[src/rtl/modcnt_n.sv]
// Modulo-(limit+1) up/down counter with load, step-by-1/2 and a registered wrap flag.
// Optional saturate mode is compiled in when MODCNT_SAT_EN is defined (adds port sat).
module modcnt_n #(
    parameter int WIDTH = 8
) (
    input  logic             clk,
    input  logic             nrst,
    input  logic             en,
    input  logic             step,
    input  logic             down,
    input  logic             load,
    input  logic [WIDTH-1:0] d,
    input  logic [WIDTH-1:0] limit,
`ifdef MODCNT_SAT_EN
    input  logic             sat,
`endif
    output logic [WIDTH-1:0] q,
    output logic             wrap
);

    localparam logic [WIDTH:0] ONE = (WIDTH+1)'(1);

    logic [WIDTH-1:0] r_q;
    logic             r_wrap;

    logic             w_sat;
    logic [WIDTH:0]   w_q_ext;
    logic [WIDTH:0]   w_lim_ext;
    logic [WIDTH:0]   w_mod;
    logic [WIDTH:0]   w_inc;
    logic [WIDTH:0]   w_sum;
    logic [WIDTH:0]   w_up_wrap;
    logic [WIDTH:0]   w_dn_wrap;
    logic [WIDTH:0]   w_dn_sub;
    logic [WIDTH-1:0] w_q_next;
    logic             w_wrap_next;
    logic             w_unused;

`ifdef MODCNT_SAT_EN
    assign w_sat = sat;
`else
    assign w_sat = 1'b0;
`endif

    // One extra bit so limit = 2^WIDTH-1 gives a modulus of 2^WIDTH without overflow.
    assign w_q_ext   = {1'b0, r_q};
    assign w_lim_ext = {1'b0, limit};
    assign w_mod     = w_lim_ext + ONE;
    assign w_inc     = {{(WIDTH-1){1'b0}}, step, ~step};
    assign w_sum     = w_q_ext + w_inc;
    assign w_up_wrap = w_sum - w_mod;
    assign w_dn_sub  = w_q_ext - w_inc;
    assign w_dn_wrap = w_mod - (w_inc - w_q_ext);
    assign w_unused  = ^{w_up_wrap[WIDTH], w_dn_wrap[WIDTH], w_dn_sub[WIDTH]};

    // NOTE: every output of this block gets a default first, so no latch is inferred.
    always_comb begin
        w_q_next    = r_q;
        w_wrap_next = 1'b0;
        if (load) begin
            w_q_next = d;
        end else if (en) begin
            w_wrap_next = 1'b1;
            if (w_q_ext > w_lim_ext) begin
                w_q_next = down ? limit : '0;
            end else if (limit == '0) begin
                // Modulus 1: the step-by-2 wrap formula would leave range, so pin to 0.
                w_q_next = '0;
            end else if (!down) begin
                if (w_sum <= w_lim_ext) begin
                    w_q_next    = w_sum[WIDTH-1:0];
                    w_wrap_next = 1'b0;
                end else begin
                    w_q_next = w_sat ? limit : w_up_wrap[WIDTH-1:0];
                end
            end else begin
                if (w_q_ext >= w_inc) begin
                    w_q_next    = w_dn_sub[WIDTH-1:0];
                    w_wrap_next = 1'b0;
                end else begin
                    w_q_next = w_sat ? '0 : w_dn_wrap[WIDTH-1:0];
                end
            end
        end
    end

    // NOTE: sequential state uses non-blocking assignments; reset is asynchronous active-low.
    always_ff @(posedge clk or negedge nrst) begin
        if (!nrst) begin
            r_q    <= '0;
            r_wrap <= 1'b0;
        end else begin
            r_q    <= w_q_next;
            r_wrap <= w_wrap_next;
        end
    end

    assign q    = r_q;
    assign wrap = r_wrap;

endmodule

[config.mk]
export PLATFORM = ihp-sg13g2
export DESIGN_NAME = modcnt_n
export DESIGN_NICKNAME = d
export VERILOG_FILES = /design/src/rtl/modcnt_n.sv
export SDC_FILE = /design/constraint.sdc
export NUM_CORES = 1
export LEC_CHECK = 0
export ABC_AREA = 1
export BUFFER_PORTS_ARGS = -buffer_cell sg13g2_buf_2
export CAP_MARGIN = 40
export CORE_UTILIZATION = 40
export CTS_CLUSTER_SIZE = 4
export DETAILED_ROUTE_END_ITERATION = 10
export PLACE_DENSITY = 0.6
export SYNTH_ARGS = -nofsm -noshare
export SYNTH_HDL_FRONTEND = slang
export SYNTH_SLANG_ARGS = --single-unit
export TNS_END_PERCENT = 20
[constraint.sdc]
create_clock -name clk -period 3.5 [get_ports clk]
set_input_delay 1.05 -clock clk [delete_from_list [all_inputs] [get_ports clk]]
set_output_delay 1.05 -clock clk [all_outputs]
set_load 0.1 [all_outputs]
# Word-level counts from Yosys, hierarchy flattened

Cells that the tools add are included.

Bits in registers: 9
Input port bits: 22
Output and inout port bits: 9
Word-level logic and storage cells: 29

Add/sub/neg operators: 6
Order comparisons: 3
Multiplexer cells: 15
Bitwise gates (word level): 1
Reduce and logical (&&, ||, !) cells: 2

Operators by type and width:

| operator              | number |
|---|---|
| $mux W8               | 8 |
| $sub A8 B8 Y8         | 2 |
| $add A8 B2 Y9         | 1 |
| $le A9 B8 Y1          | 1 |
| $add A8 B1 Y8 const B | 1 |
| $ge A8 B2 Y1          | 1 |
| $gt A8 B8 Y1          | 1 |
| $logic_not A8 Y1      | 1 |
| $sub A2 B8 Y8         | 1 |
| $sub A8 B2 Y8         | 1 |
| $mux W1               | 7 |
| $reduce_bool A2 Y1    | 1 |
| $not A1 Y1            | 1 |

# Longest topological paths before layout

Gate-level depths: netlist of run 1.

Depth after elaboration: 9
Depth in mapped cells: 26
Mapped depth without buffers: 26

# Least setup slack after synthesis of run 1

No wires, ideal clock.

Path type: input port to flip-flop
Start point: input limit[0]
End point: register r_q[6], in the netlist q[6]
Setup time: 0.131 ns
Data arrival time: 2.409 ns
Data required time: 3.369 ns
Slack: 0.960 ns
Cell stages on the path: 20
Path through: buf_8 -> nand2_2 -> inv_2 -> nand2_2 -> xnor2_1 -> xnor2_1 -> xor2_1 -> nand2_2 -> nand2_2 -> nand2_2 -> nand2_2 -> nand2_2 -> nand2_2 -> xor2_1 -> o21ai_1 -> nand2_1 -> nand3_1 -> nand2_1 -> nand3_1 -> o21ai_1

Longest elaborated chain between the ends: 8
Elaborated cells between the ends (all ways): 13
Classes of those cells: add/sub: 3; order compare: 2; mux: 7; reduce/logical: 1

RTL lines:

| element                                 | RTL line | RTL |
|---|---|---|
| from (decl)                             | 13       | `input logic [WIDTH-1:0] limit,` |
| $add A8 B1 Y8                           | 48       | `assign w_mod = w_lim_ext + ONE;` |
| $sub A8 B8 Y8, on equally long branches | 51, 53   |  |
| $mux W8, on equally long branches       | 70, 77   |  |
| $mux W8                                 | 69       | `end else if (!down) begin` |
| $mux W8                                 | 66       | `end else if (limit == '0) begin` |
| $mux W8 *                               | 64       | `if (w_q_ext > w_lim_ext) begin` |
| $mux W8 *                               | 62       | `end else if (en) begin` |
| $mux W8 *                               | 60       | `if (load) begin` |
| to (signal assigned)                    | 93       | `r_q <= w_q_next;` |
| to (decl)                               | 23       | `logic [WIDTH-1:0] r_q;` |

Mark *: on every way between the ends. The rest lies on a longest branch, timed or not. The select of a mux whose other input is x is not followed.
A chain may end at the register's enable or synchronous reset.

# Final worst setup path of run 1

Start point: input step
End point: register r_q[2], in the netlist q[2]

Longest elaborated chain between the ends: 9
Elaborated cells between the ends (all ways): 15
Classes of those cells: add/sub: 5; order compare: 2; mux: 7; bitwise: 1

RTL lines:

| element                                               | RTL line | RTL |
|---|---|---|
| from (decl)                                           | 9        | `input logic step,` |
| $not A1 Y1                                            | 49       | `assign w_inc = {{(WIDTH-1){1'b0}}, step, ~step};` |
| $add A8 B2 Y9 / $sub A2 B8 Y8 (equally long branches) | 50, 53   |  |
| $sub A8 B8 Y8, or another cell as far along           | 51       | `assign w_up_wrap = w_sum - w_mod;` |
| $mux W8, on equally long branches                     | 70, 77   |  |
| $mux W8 *                                             | 69       |  |
| $mux W8 *                                             | 66       |  |
| $mux W8 *                                             | 64       |  |
| $mux W8 *                                             | 62       |  |
| $mux W8 *                                             | 60       |  |

Marked as above.

==> flow_summary_export.csv, run 1 <==
group,metric,value,unit
route,initialDrtViolationCount,105,
synthesis,syn_nets,364,
cells_and_area,layout_common_cells,"nand2_1 (81), inv_1 (46), xnor2_1 (32)",
setup_path,critPathArrivalTime,2.85,ns
clock_tree,root_buffer,"buf_4",
global_route,antenna_found_initial,0,
synthesis,synthCells,342,
cells_and_area,drive_gt1_frac,0.167,
route,drc,0,
sta,finClkSkew,0.00207,ns
route,drt_wl_total,7320,um
synthesis,ys_ff_latch,9,
cells_and_area,nFillCells,594,
floorplan,n_tap_cell,0,
sta,max_slew_margin,0.881,
power_and_ir_drop,clock_power_share,0.083,
power_and_ir_drop,irDropWorstVdd,2.58,mV
clock_tree,postCtsSetupBuffers,0,
clock_tree,clk-insertion-delay-late,0.16,ns
route,wl_per_cell,19.4,um
sta,finalWorstSetupSlack,0.700,ns
route,ant_nets,0,
floorplan,fp.dieW,128,um
global_route,grt_pass1_wl,11900,um
cells_and_area,utilization,0.447,
power_and_ir_drop,swShare,0.480,
setup_path,critical_path_class,"in -> reg",
cells_and_area,final_cells,377,
cells_and_area,syn_to_final_growth,8.83,%
placement,io_buffer_count,30,
sta,drv_fanout,0,
placement,place_inst,373,
global_route,grt_max_degree,9,
synthesis,syn_area,0.00343,sq mm
clock_tree,htree_num_levels,1,
power_and_ir_drop,power_density,173,mW/mm^2
sta,worst_pin_slew,0.298,ns
hold_path,hp-class,"reg -> reg",
global_route,grt_pass1_vias,2094,
clock_tree,cts.clk_slew.worst_paths,0.04,ns
outcome,status,"complete, no violations",
power_and_ir_drop,p_int,336,uW
cells_and_area,stdcell_area,0.00373,sq mm
floorplan,rows,24,
global_route,grt-ovfl-total,0,
clock_tree,holdBufCountCts,0,
route,first_pass_iters,4,
placement,routabilityCongestion,0.456,
power_and_ir_drop,power_frac_comb,0.643,
power_and_ir_drop,leakage,0.295,uW
synthesis,yosysWarnings,1,
placement,dp_slack,0.506,ns
setup_path,crit_path_end_kind,"flop",
cells_and_area,layout_commonest_cell,"nand2_1",
cells_and_area,num-nets-final,400,
sta,setup_viol,0,
route,vias_per_cell,5.48,
sta,slew_violations,0,
sta,max_freq,0.357,GHz
power_and_ir_drop,power_frac_seq,0.274,
clock_tree,cts_buffer_depth,2,
floorplan,core-area,0.00836,sq mm
synthesis,ys_seq_area_frac,0.129,
clock_tree,cts_tree,"built",
power_and_ir_drop,p_sw,310,uW
floorplan,die-area,0.0163,sq mm
clock_tree,ctsResizeCount,0,
floorplan,io_pins,31,
global_route,grt_use_total,0.0624,
setup_path,worstPathMaxFanout,8,
clock_tree,numCtsBuffers,3,
synthesis,avgSynthCellArea,10.0,sq um
clock_tree,cts.sinks,9,
floorplan,fp.dieH,128,um
setup_path,worst_ep_required_time,3.55,ns
sta,rsz0062_at_grt,"false",
sta,min_period,2.80,ns
synthesis,synth_cell_type_count,28,
sta,hold_violations,0,
cells_and_area,diodes,0,
setup_path,critPathLaunchType,"input pin",
floorplan,start_util,0.410,
placement,post_dp_cell_area,0.00369,sq mm
route,vias,2065,
placement,hpwl,6480,um
job,max_cap_violations,0,
synthesis,synth-main-ff-cell,"dfrbpq_1",
sta,timing.setup.tns,0,ns
sta,fin_crit_sh,0.800,
==> critical path, stage by stage <==
cell	delay [ns]
buf_2	0.10
inv_4	0.04
a21oi_2	0.11
nand3_1	0.20
nand2_1	0.16
inv_1	0.07
nand2_1	0.04
nand2_1	0.05
o21ai_1	0.11
a22oi_1	0.09
o21ai_1	0.12
nand2_2	0.13
buf_1	0.17
o21ai_1	0.13
nand3b_1	0.10
o21ai_1	0.05
nand2_1	0.07
nand3_1	0.04
==> power by group through the flow <==
stage          Combinational, uW  Clock [uW]  Sequential (uW)
2_1_floorplan                285           0              228
3_3_place_gp                 415           0              179
3_5_place_dp                 416           0              179
4_1_cts                      418        55.1              178
5_1_grt                      465        60.7              180
6_report                     416        53.8              177
==> cells by family after synthesis <==
kind of cell / share of synthesized area
DFF: 0.129
and+or+nand+nor: 0.405
AOI/OAI and AO/OA: 0.183
xor gates and xnor gates: 0.173
buffers and inverters: 0.111
==> per-layer routing <==
| metal | part of all wire | GRT usage | up-vias | routed length [um] |
|---|---|---|---|---|
| Metal2 | 0.51 | 0.151 | 880 | 3740 |
| Metal4 | 0.022 | 0 | 0 | 160 |
| Metal5 | 0 | 0 | - | 0 |
| Metal1 | - | - | 1160 | - |
| Metal3 | 0.47 | 0.103 | 25 | 3420 |
==> sequential cells by signal, indices dropped and copies added (netlist names) <==
register  count
wrap          1
q             8
==> cell type report <==
type	count	area, sq um	area share
clock buffer	3	43.5	0.0117
clock inverter	1	5.44	0.00146
multi-input combinational	274	2610	0.699
sequential	9	441	0.118
inverter	53	310	0.0831
timing repair buffer	37	323	0.0865
==> cell usage after synthesis (2+ instances only) <==
| master | instances | area, sq um |
|---|---|---|
| dfrbpq_1 | 9 | 441 |
| a21oi_1 | 23 | 209 |
| o21ai_1 | 29 | 263 |
| nand2_1 | 81 | 588 |
| inv_2 | 6 | 43.5 |
| nor3_1 | 2 | 18.1 |
| nand2b_1 | 7 | 63.5 |
| a22oi_1 | 6 | 65.1 |
| inv_4 | 2 | 21.8 |
| nand3b_1 | 3 | 38.1 |
| xnor2_1 | 32 | 464 |
| nor4_1 | 2 | 21.8 |
| inv_1 | 45 | 245 |
| nor2_1 | 29 | 210 |
| nor2_2 | 6 | 65.3 |
| nand3_1 | 18 | 163 |
| buf_1 | 3 | 21.8 |
| a21o_1 | 6 | 76.2 |
| nand2_2 | 14 | 152 |
| nand4_1 | 3 | 32.7 |
| xor2_1 | 9 | 131 |
==> path summary, 6_finish.rpt <==
path	from	endpoint	slack (ns)	cells after the start
min	q[2]$_DFFE_PN0P_	q[2]$_DFFE_PN0P_	0.33	2
min in group asynchronous	nrst	q[0]$_DFFE_PN0P_	1.06	1
max in group asynchronous	nrst	q[5]$_DFFE_PN0P_	2.18	2
max reg2reg	q[0]$_DFFE_PN0P_	q[2]$_DFFE_PN0P_	1.37	17
max	step	q[2]$_DFFE_PN0P_	0.70	18
min reg2reg	q[2]$_DFFE_PN0P_	q[2]$_DFFE_PN0P_	0.33	2
==> stage by stage <==
stage / hold WS [ns] / total power, uW
final: 0.334 / 647
after global routing: 0.351 / 706
after CTS: 0.342 / 651
after detailed placement: 0.330 / 596
after global placement: 0.322 / 594
after floorplan: 0.603 / 513
(Power assumes the default switching activity.)
==> run 2: changes to the inputs <==
--- a/config.mk
+++ b/config.mk
@@ -11,7 +11,7 @@
 export CORE_UTILIZATION = 40
 export CTS_CLUSTER_SIZE = 4
 export DETAILED_ROUTE_END_ITERATION = 10
-export PLACE_DENSITY = 0.6
+export PLACE_DENSITY = 0.62
 export SYNTH_ARGS = -nofsm -noshare
 export SYNTH_HDL_FRONTEND = slang
 export SYNTH_SLANG_ARGS = --single-unit
==> constraint.sdc (replaced) <==
create_clock -name clk -period 2.25 [get_ports clk]
set_input_delay 0.675 -clock clk [delete_from_list [all_inputs] [get_ports clk]]
set_output_delay 0.675 -clock clk [all_outputs]
set_load 0.1 [all_outputs]
==> run 2 against run 1 <==
  * Highest routed layer unchanged
  * Hold slack improved by 0.084 ns
  * Largest power group unchanged
  * Core utilization increased by 11 points
  * Clock skew about the same
  * Critical path type unchanged
  * Via count increased by 16%
  * Combinational power increased by 98%
  * Clock power increased by 57%
  * Non-clock buffer count increased by 106
  * Setup slack got worse by 0.61 ns
==> flow_summary_export.csv, run 2 (synthesis results as in run 1) <==
group,metric,value,unit
clock_tree,numCtsBuffers,3,
floorplan,die-area,0.0163,sq mm
placement,post_dp_cell_area,0.00439,sq mm
cells_and_area,num-nets-final,506,
global_route,grt_use_total,0.0716,
cells_and_area,layout_common_cells,"buf_1 (108), nand2_1 (73), inv_1 (45)",
setup_path,worst_ep_required_time,2.30,ns
sta,fin_crit_sh,0.959,
clock_tree,cts_tree,"built",
setup_path,cp_slowest_cell,"nor2_1",
placement,place_inst,468,
outcome,status,"complete, no violations",
clock_tree,cts.clk_slew.worst_paths,0.04,ns
route,drt_wl_total,8340,um
sta,finClkSkew,0.00190,ns
global_route,grt_pass1_wl,13500,um
sta,rsz0062_at_grt,"true",
floorplan,fp.dieH,128,um
placement,routabilityCongestion,0.466,
route,first_pass_iters,4,
cells_and_area,drive_gt1_frac,0.164,
floorplan,rows,24,
sta,whs,0.418,ns
setup_path,cpMostUsedCell,"nand2_1",
placement,hpwl,7380,um
cells_and_area,final_cells,483,
setup_path,worstPathMaxFanout,5,
job,max_cap_violations,0,
cells_and_area,layout_commonest_cell,"buf_1",
power_and_ir_drop,leakage,0.244,uW
floorplan,io_pins,31,
cells_and_area,nFillCells,564,
route,vias_per_cell,4.94,
cells_and_area,stdcell_area,0.00465,sq mm
sta,worst_pin_slew,0.312,ns
floorplan,start_util,0.410,
route,drc,0,
clock_tree,root_buffer,"buf_4",
hold_path,hp-class,"reg -> reg",
floorplan,core-area,0.00836,sq mm
clock_tree,cts.sinks,9,
global_route,antenna_found_initial,0,
floorplan,fp.dieW,128,um
power_and_ir_drop,power_density,255,mW/mm^2
setup_path,cpPeakStageDelay,0.15,ns
setup_path,critical_path_class,"in -> reg",
clock_tree,htree_num_levels,1,
sta,max_freq,0.464,GHz
sta,hold_violations,0,
setup_path,critPathArrivalTime,2.20,ns
placement,io_buffer_count,30,
global_route,grt_pass1_vias,2435,
sta,setup_viol,0,
route,initialDrtViolationCount,143,
sta,min_period,2.16,ns
setup_path,critPathLaunchType,"input pin",
route,vias,2388,
sta,drv_fanout,0,
sta,max_slew_margin,0.876,
floorplan,n_tap_cell,0,
clock_tree,holdBufCountCts,0,
route,wl_per_cell,17.3,um
power_and_ir_drop,irDropWorstVdd,3.17,mV
cells_and_area,largest_reg_flops,8,
clock_tree,cts_buffer_depth,2,
cells_and_area,syn_to_final_growth,35.6,%
clock_tree,clk-insertion-delay-late,0.16,ns
global_route,grt-ovfl-total,0,
cells_and_area,diodes,0,
cells_and_area,utilization,0.557,
sta,slew_violations,0,
global_route,grt_max_degree,9,
setup_path,crit_path_end_kind,"flop",
route,ant_nets,0,
setup_path,path_cells,"buf_4 -> inv_4 -> a21oi_2 -> nand3_1 -> buf_4 -> nor2_1 -> nor2_1 -> nor2_1 -> inv_1 -> a22oi_1 -> o21ai_1 -> nand2_2 -> buf_1 -> nand3_1 -> nand2_1 -> nand3_1 -> nand2_1 -> nand2_1 -> nand2_1 -> nand2_1 -> nand2_1",
## run 2: cell count changes in the layout (fill, tap and decap cells not counted), sizes merged
cell / change
buf: +106
## run 2: stage by stage
step	setup slack [ns]	setup TNS [ns]	total power (uW)
after floorplan	0.0855	0	798
after global placement	-0.0673	-0.277	1050
after detailed placement	-0.0881	-0.500	1060
after CTS	0.0813	0	1140
after global routing	-0.0977	-0.562	1290
final	0.0932	0	1180
## run 2: final timing paths
kind	start	to	slack [ns]	depth (start not counted)
min in group asynchronous	nrst	q[0]$_DFFE_PN0P_	0.69	1
setup reg to reg	q[0]$_DFFE_PN0P_	q[7]$_DFFE_PN0P_	0.32	20
hold / removal	q[7]$_DFFE_PN0P_	q[7]$_DFFE_PN0P_	0.42	2
max in group asynchronous	nrst	q[5]$_DFFE_PN0P_	1.29	2
hold reg to reg	q[7]$_DFFE_PN0P_	q[7]$_DFFE_PN0P_	0.42	2
setup / recovery	step	q[7]$_DFFE_PN0P_	0.09	21
## run 2: power by group
part	switching, uW	internal (uW)	total (uW)
combinational	482	341	823
clock	34.4	50.1	84.7
sequential	30.3	246	276
## run 2: critical path, delay by kind of cell
| family | cells | cell delay, ns |
|---|---|---|
| and+or+nand+nor | 13 | 0.84 |
| buffers and inverters | 5 | 0.39 |
| AOI/OAI and AO/OA | 3 | 0.28 |
## run 2: what timing repair did
| action | in CTS | in global routing |
|---|---|---|
| setup buffers | 0 | 11 |
| gates resized for setup | 0 | 20 |
| setup endpoints to repair | 0 | 8 |
## run 2: routing by layer
layer   GRT usage  part of all wire  wire [um]  up-vias
Metal4          0             0.021        172        0
Metal5          0                 0          0        -
Metal2      0.174              0.53       4410      977
Metal3      0.119              0.45       3760       38
Metal1          -                 -          -     1373
## run 2: area by class of cell
class                           count  area [sq um]  area share
Timing Repair Buffer              143          1200       0.258
Multi-Input combinational cell    274          2650       0.569
Clock buffer                        3          43.5     0.00936
Sequential cell                     9           441      0.0947
Inverter                           53           316      0.0678
Clock inverter                      1          5.44     0.00117
==> run 3: changes to the inputs <==
--- a/config.mk
+++ b/config.mk
@@ -9,9 +9,10 @@
 export BUFFER_PORTS_ARGS = -buffer_cell sg13g2_buf_2
 export CAP_MARGIN = 40
 export CORE_UTILIZATION = 40
+export CTS_BUF_LIST = sg13g2_buf_8
 export CTS_CLUSTER_SIZE = 4
 export DETAILED_ROUTE_END_ITERATION = 10
-export PLACE_DENSITY = 0.62
+export PLACE_DENSITY = 0.72
 export SYNTH_ARGS = -nofsm -noshare
 export SYNTH_HDL_FRONTEND = slang
 export SYNTH_SLANG_ARGS = --single-unit
==> run 3 against run 2 <==
  * The flow now finishes with violations (setup timing)
  * Clock power rose by 70%
  * Non-clock buffer count down 2
  * Final cell count fell by 0.41%
  * Core utilization increased by 0.46 points
  * Via count is 6.6% higher
  * Sequential power about the same
  * Largest power group unchanged
  * Critical endpoint is now q[3]$_DFFE_PN0P_
  * Count of clock-buffer cells in the layout stayed put
==> flow_summary_export.csv, run 3 (synthesis results as in run 1) <==
group,metric,value,unit
hold_path,hp-class,"reg -> reg",
power_and_ir_drop,p_sw,577,uW
route,vias_per_cell,5.29,
power_and_ir_drop,power_frac_comb,0.669,
sta,finalWorstSetupSlack,-0.0128,ns
setup_path,critPathLaunchType,"input pin",
route,wl_per_cell,18.3,um
sta,max_slew_margin,0.892,
power_and_ir_drop,swShare,0.455,
cells_and_area,largest_reg_flops,8,
cells_and_area,layout_common_cells,"buf_1 (105), nand2_1 (73), inv_1 (46)",
sta,rsz0062_at_grt,"true",
global_route,top_usage_layer,"Metal2",
cells_and_area,drive_gt1_frac,0.162,
cells_and_area,num-nets-final,504,
placement,hpwl,7240,um
floorplan,io_pins,31,
route,drc,0,
clock_tree,htree_num_levels,1,
route,first_pass_iters,4,
clock_tree,cts.clk_slew.worst_paths,0.02,ns
sta,drv_fanout,0,
hold_path,min_delay_path_depth,2,
route,drt_wl_total,8820,um
clock_tree,root_buffer,"buf_8",
global_route,antenna_found_initial,0,
clock_tree,clk-insertion-delay-late,0.12,ns
floorplan,fp.dieH,128,um
global_route,grt_pass1_vias,2493,
sta,min_period,2.26,ns
sta,fin_crit_sh,1.01,
route,initialDrtViolationCount,193,
cells_and_area,syn_to_final_growth,36.8,%
sta,slew_violations,0,
power_and_ir_drop,p_int,691,uW
clock_tree,cts_buffer_depth,2,
floorplan,rows,24,
hold_path,min_to,"q[7]$_DFFE_PN0P_",
placement,post_dp_cell_area,0.00432,sq mm
setup_path,worstPathMaxFanout,4,
placement,io_buffer_count,30,
setup_path,r2r_cells,19,
placement,routabilityCongestion,0.491,
floorplan,n_tap_cell,0,
sta,max_freq,0.442,GHz
clock_tree,numCtsBuffers,3,
setup_path,reg2reg_slack,0.26,ns
floorplan,die-area,0.0163,sq mm
sta,whs,0.395,ns
sta,timing.setup.tns,-0.0367,ns
cells_and_area,diodes,0,
global_route,grtUsagemetal2,0.200,
route,vias,2545,
global_route,grt-ovfl-total,0,
power_and_ir_drop,power_density,270,mW/mm^2
cells_and_area,ff_latch_area,441,sq um
clock_tree,cts.sinks,9,
setup_path,reg2reg_to,"q[2]$_DFFE_PN0P_",
sta,finClkSkew,0.000418,ns
cells_and_area,stdcell_area,0.00469,sq mm
sta,setup_viol,4,
setup_path,critPathArrivalTime,2.26,ns
floorplan,core-area,0.00836,sq mm
global_route,use_metal4,0,
global_route,grt_pass1_wl,14400,um
job,max_cap_violations,0,
power_and_ir_drop,irDropWorstVdd,2.69,mV
global_route,grt_max_degree,9,
floorplan,fp.dieW,128,um
setup_path,crit_path_end_kind,"flop",
cells_and_area,nFillCells,499,
cells_and_area,multi_input_area,0.00264,sq mm
sta,worst_pin_slew,0.270,ns
route,ant_nets,0,
setup_path,worst_ep_required_time,2.24,ns
power_and_ir_drop,clock_power_share,0.114,
clock_tree,cts_tree,"built",
setup_path,r2r-start,"q[0]$_DFFE_PN0P_",
cells_and_area,layout_commonest_cell,"buf_1",
clock_tree,holdBufCountCts,0,
global_route,grt_use_total,0.0754,
outcome,violations,"setup timing",
hold_path,min_from,"q[7]$_DFFE_PN0P_",
outcome,status,"finished, violations left",
power_and_ir_drop,leakage,0.255,uW
setup_path,critical_path_class,"in -> reg",
floorplan,start_util,0.410,
global_route,metal3_usage,0.112,
sta,hold_violations,0,
power_and_ir_drop,power_frac_seq,0.217,
==> run 3: cell count changes in the layout (fill, tap and decap cells not counted), sizes merged <==
cell,change
buf,-2
==> run 3: worst max path at each step <==
| stage | from | to | slack (ns) |
|---|---|---|---|
| finish | step | q[3]$_DFFE_PN0P_ | -0.01 |
| global route | limit[1] | q[6]$_DFFE_PN0P_ | -0.16 |
| CTS | step | q[7]$_DFFE_PN0P_ | -0.006 |
| detailed placement | step | q[7]$_DFFE_PN0P_ | -0.20 |
| global placement | step | q[7]$_DFFE_PN0P_ | -0.12 |
| floorplan | limit[0] | q[6]$_DFFE_PN0P_ | 0.09 |
==> run 3: through the flow <==
step | total power [uW] | utilization | cells | setup slack (ns)
floorplan | 798 | - | 342 | 0.0855
global placement | 1040 | 0.516 | 458 | -0.123
detailed placement | 1060 | 0.516 | 458 | -0.203
CTS | 1240 | 0.551 | 480 | -0.00574
global route | 1370 | 0.561 | 481 | -0.159
finish | 1270 | 0.561 | 481 | -0.0128
==> run 3: repair_timing <==
item / CTS / global route
setup buffers: 18 / 4
pin swaps: 5 / 13
setup endpoints to repair: 5 / 8
resized for setup: 6 / 11
==> run 3: layer usage <==
layer	vias to the layer above	routed length (um)
Metal1	1366	-
Metal2	1106	4950
Metal3	73	3460
Metal4	0	407
Metal5	-	0
==> run 3: power by group through the flow <==
stage	sequential (uW)	combinational, uW	clock (uW)
floorplan	354	444	0
global placement	276	760	0
detailed placement	277	779	0
CTS	276	824	144
global route	279	940	151
finish	275	848	144
==> run 3: critical path: stages <==
cell and delay [ns]:
buf_16 0.06, buf_16 0.07, xnor2_1 0.11, buf_1 0.11
inv_1 0.03, nand2_1 0.04, nand3_1 0.09, nand3_1 0.08
nand2_2 0.06, nand2_2 0.04, nand2_2 0.06, nand2_2 0.06
buf_1 0.08, buf_1 0.07, buf_1 0.06, buf_1 0.06
buf_1 0.07, nand3_1 0.09, o21ai_1 0.12, o21ai_1 0.08
a21o_1 0.13, o21ai_1 0.03
==> run 3: cell type report <==
cell class	count	area share
clock inverter	1	0.00116
timing repair buffer	141	0.259
multi-input combinational	274	0.563
sequential	9	0.0940
inverter	53	0.0669
clock buffer	3	0.0151
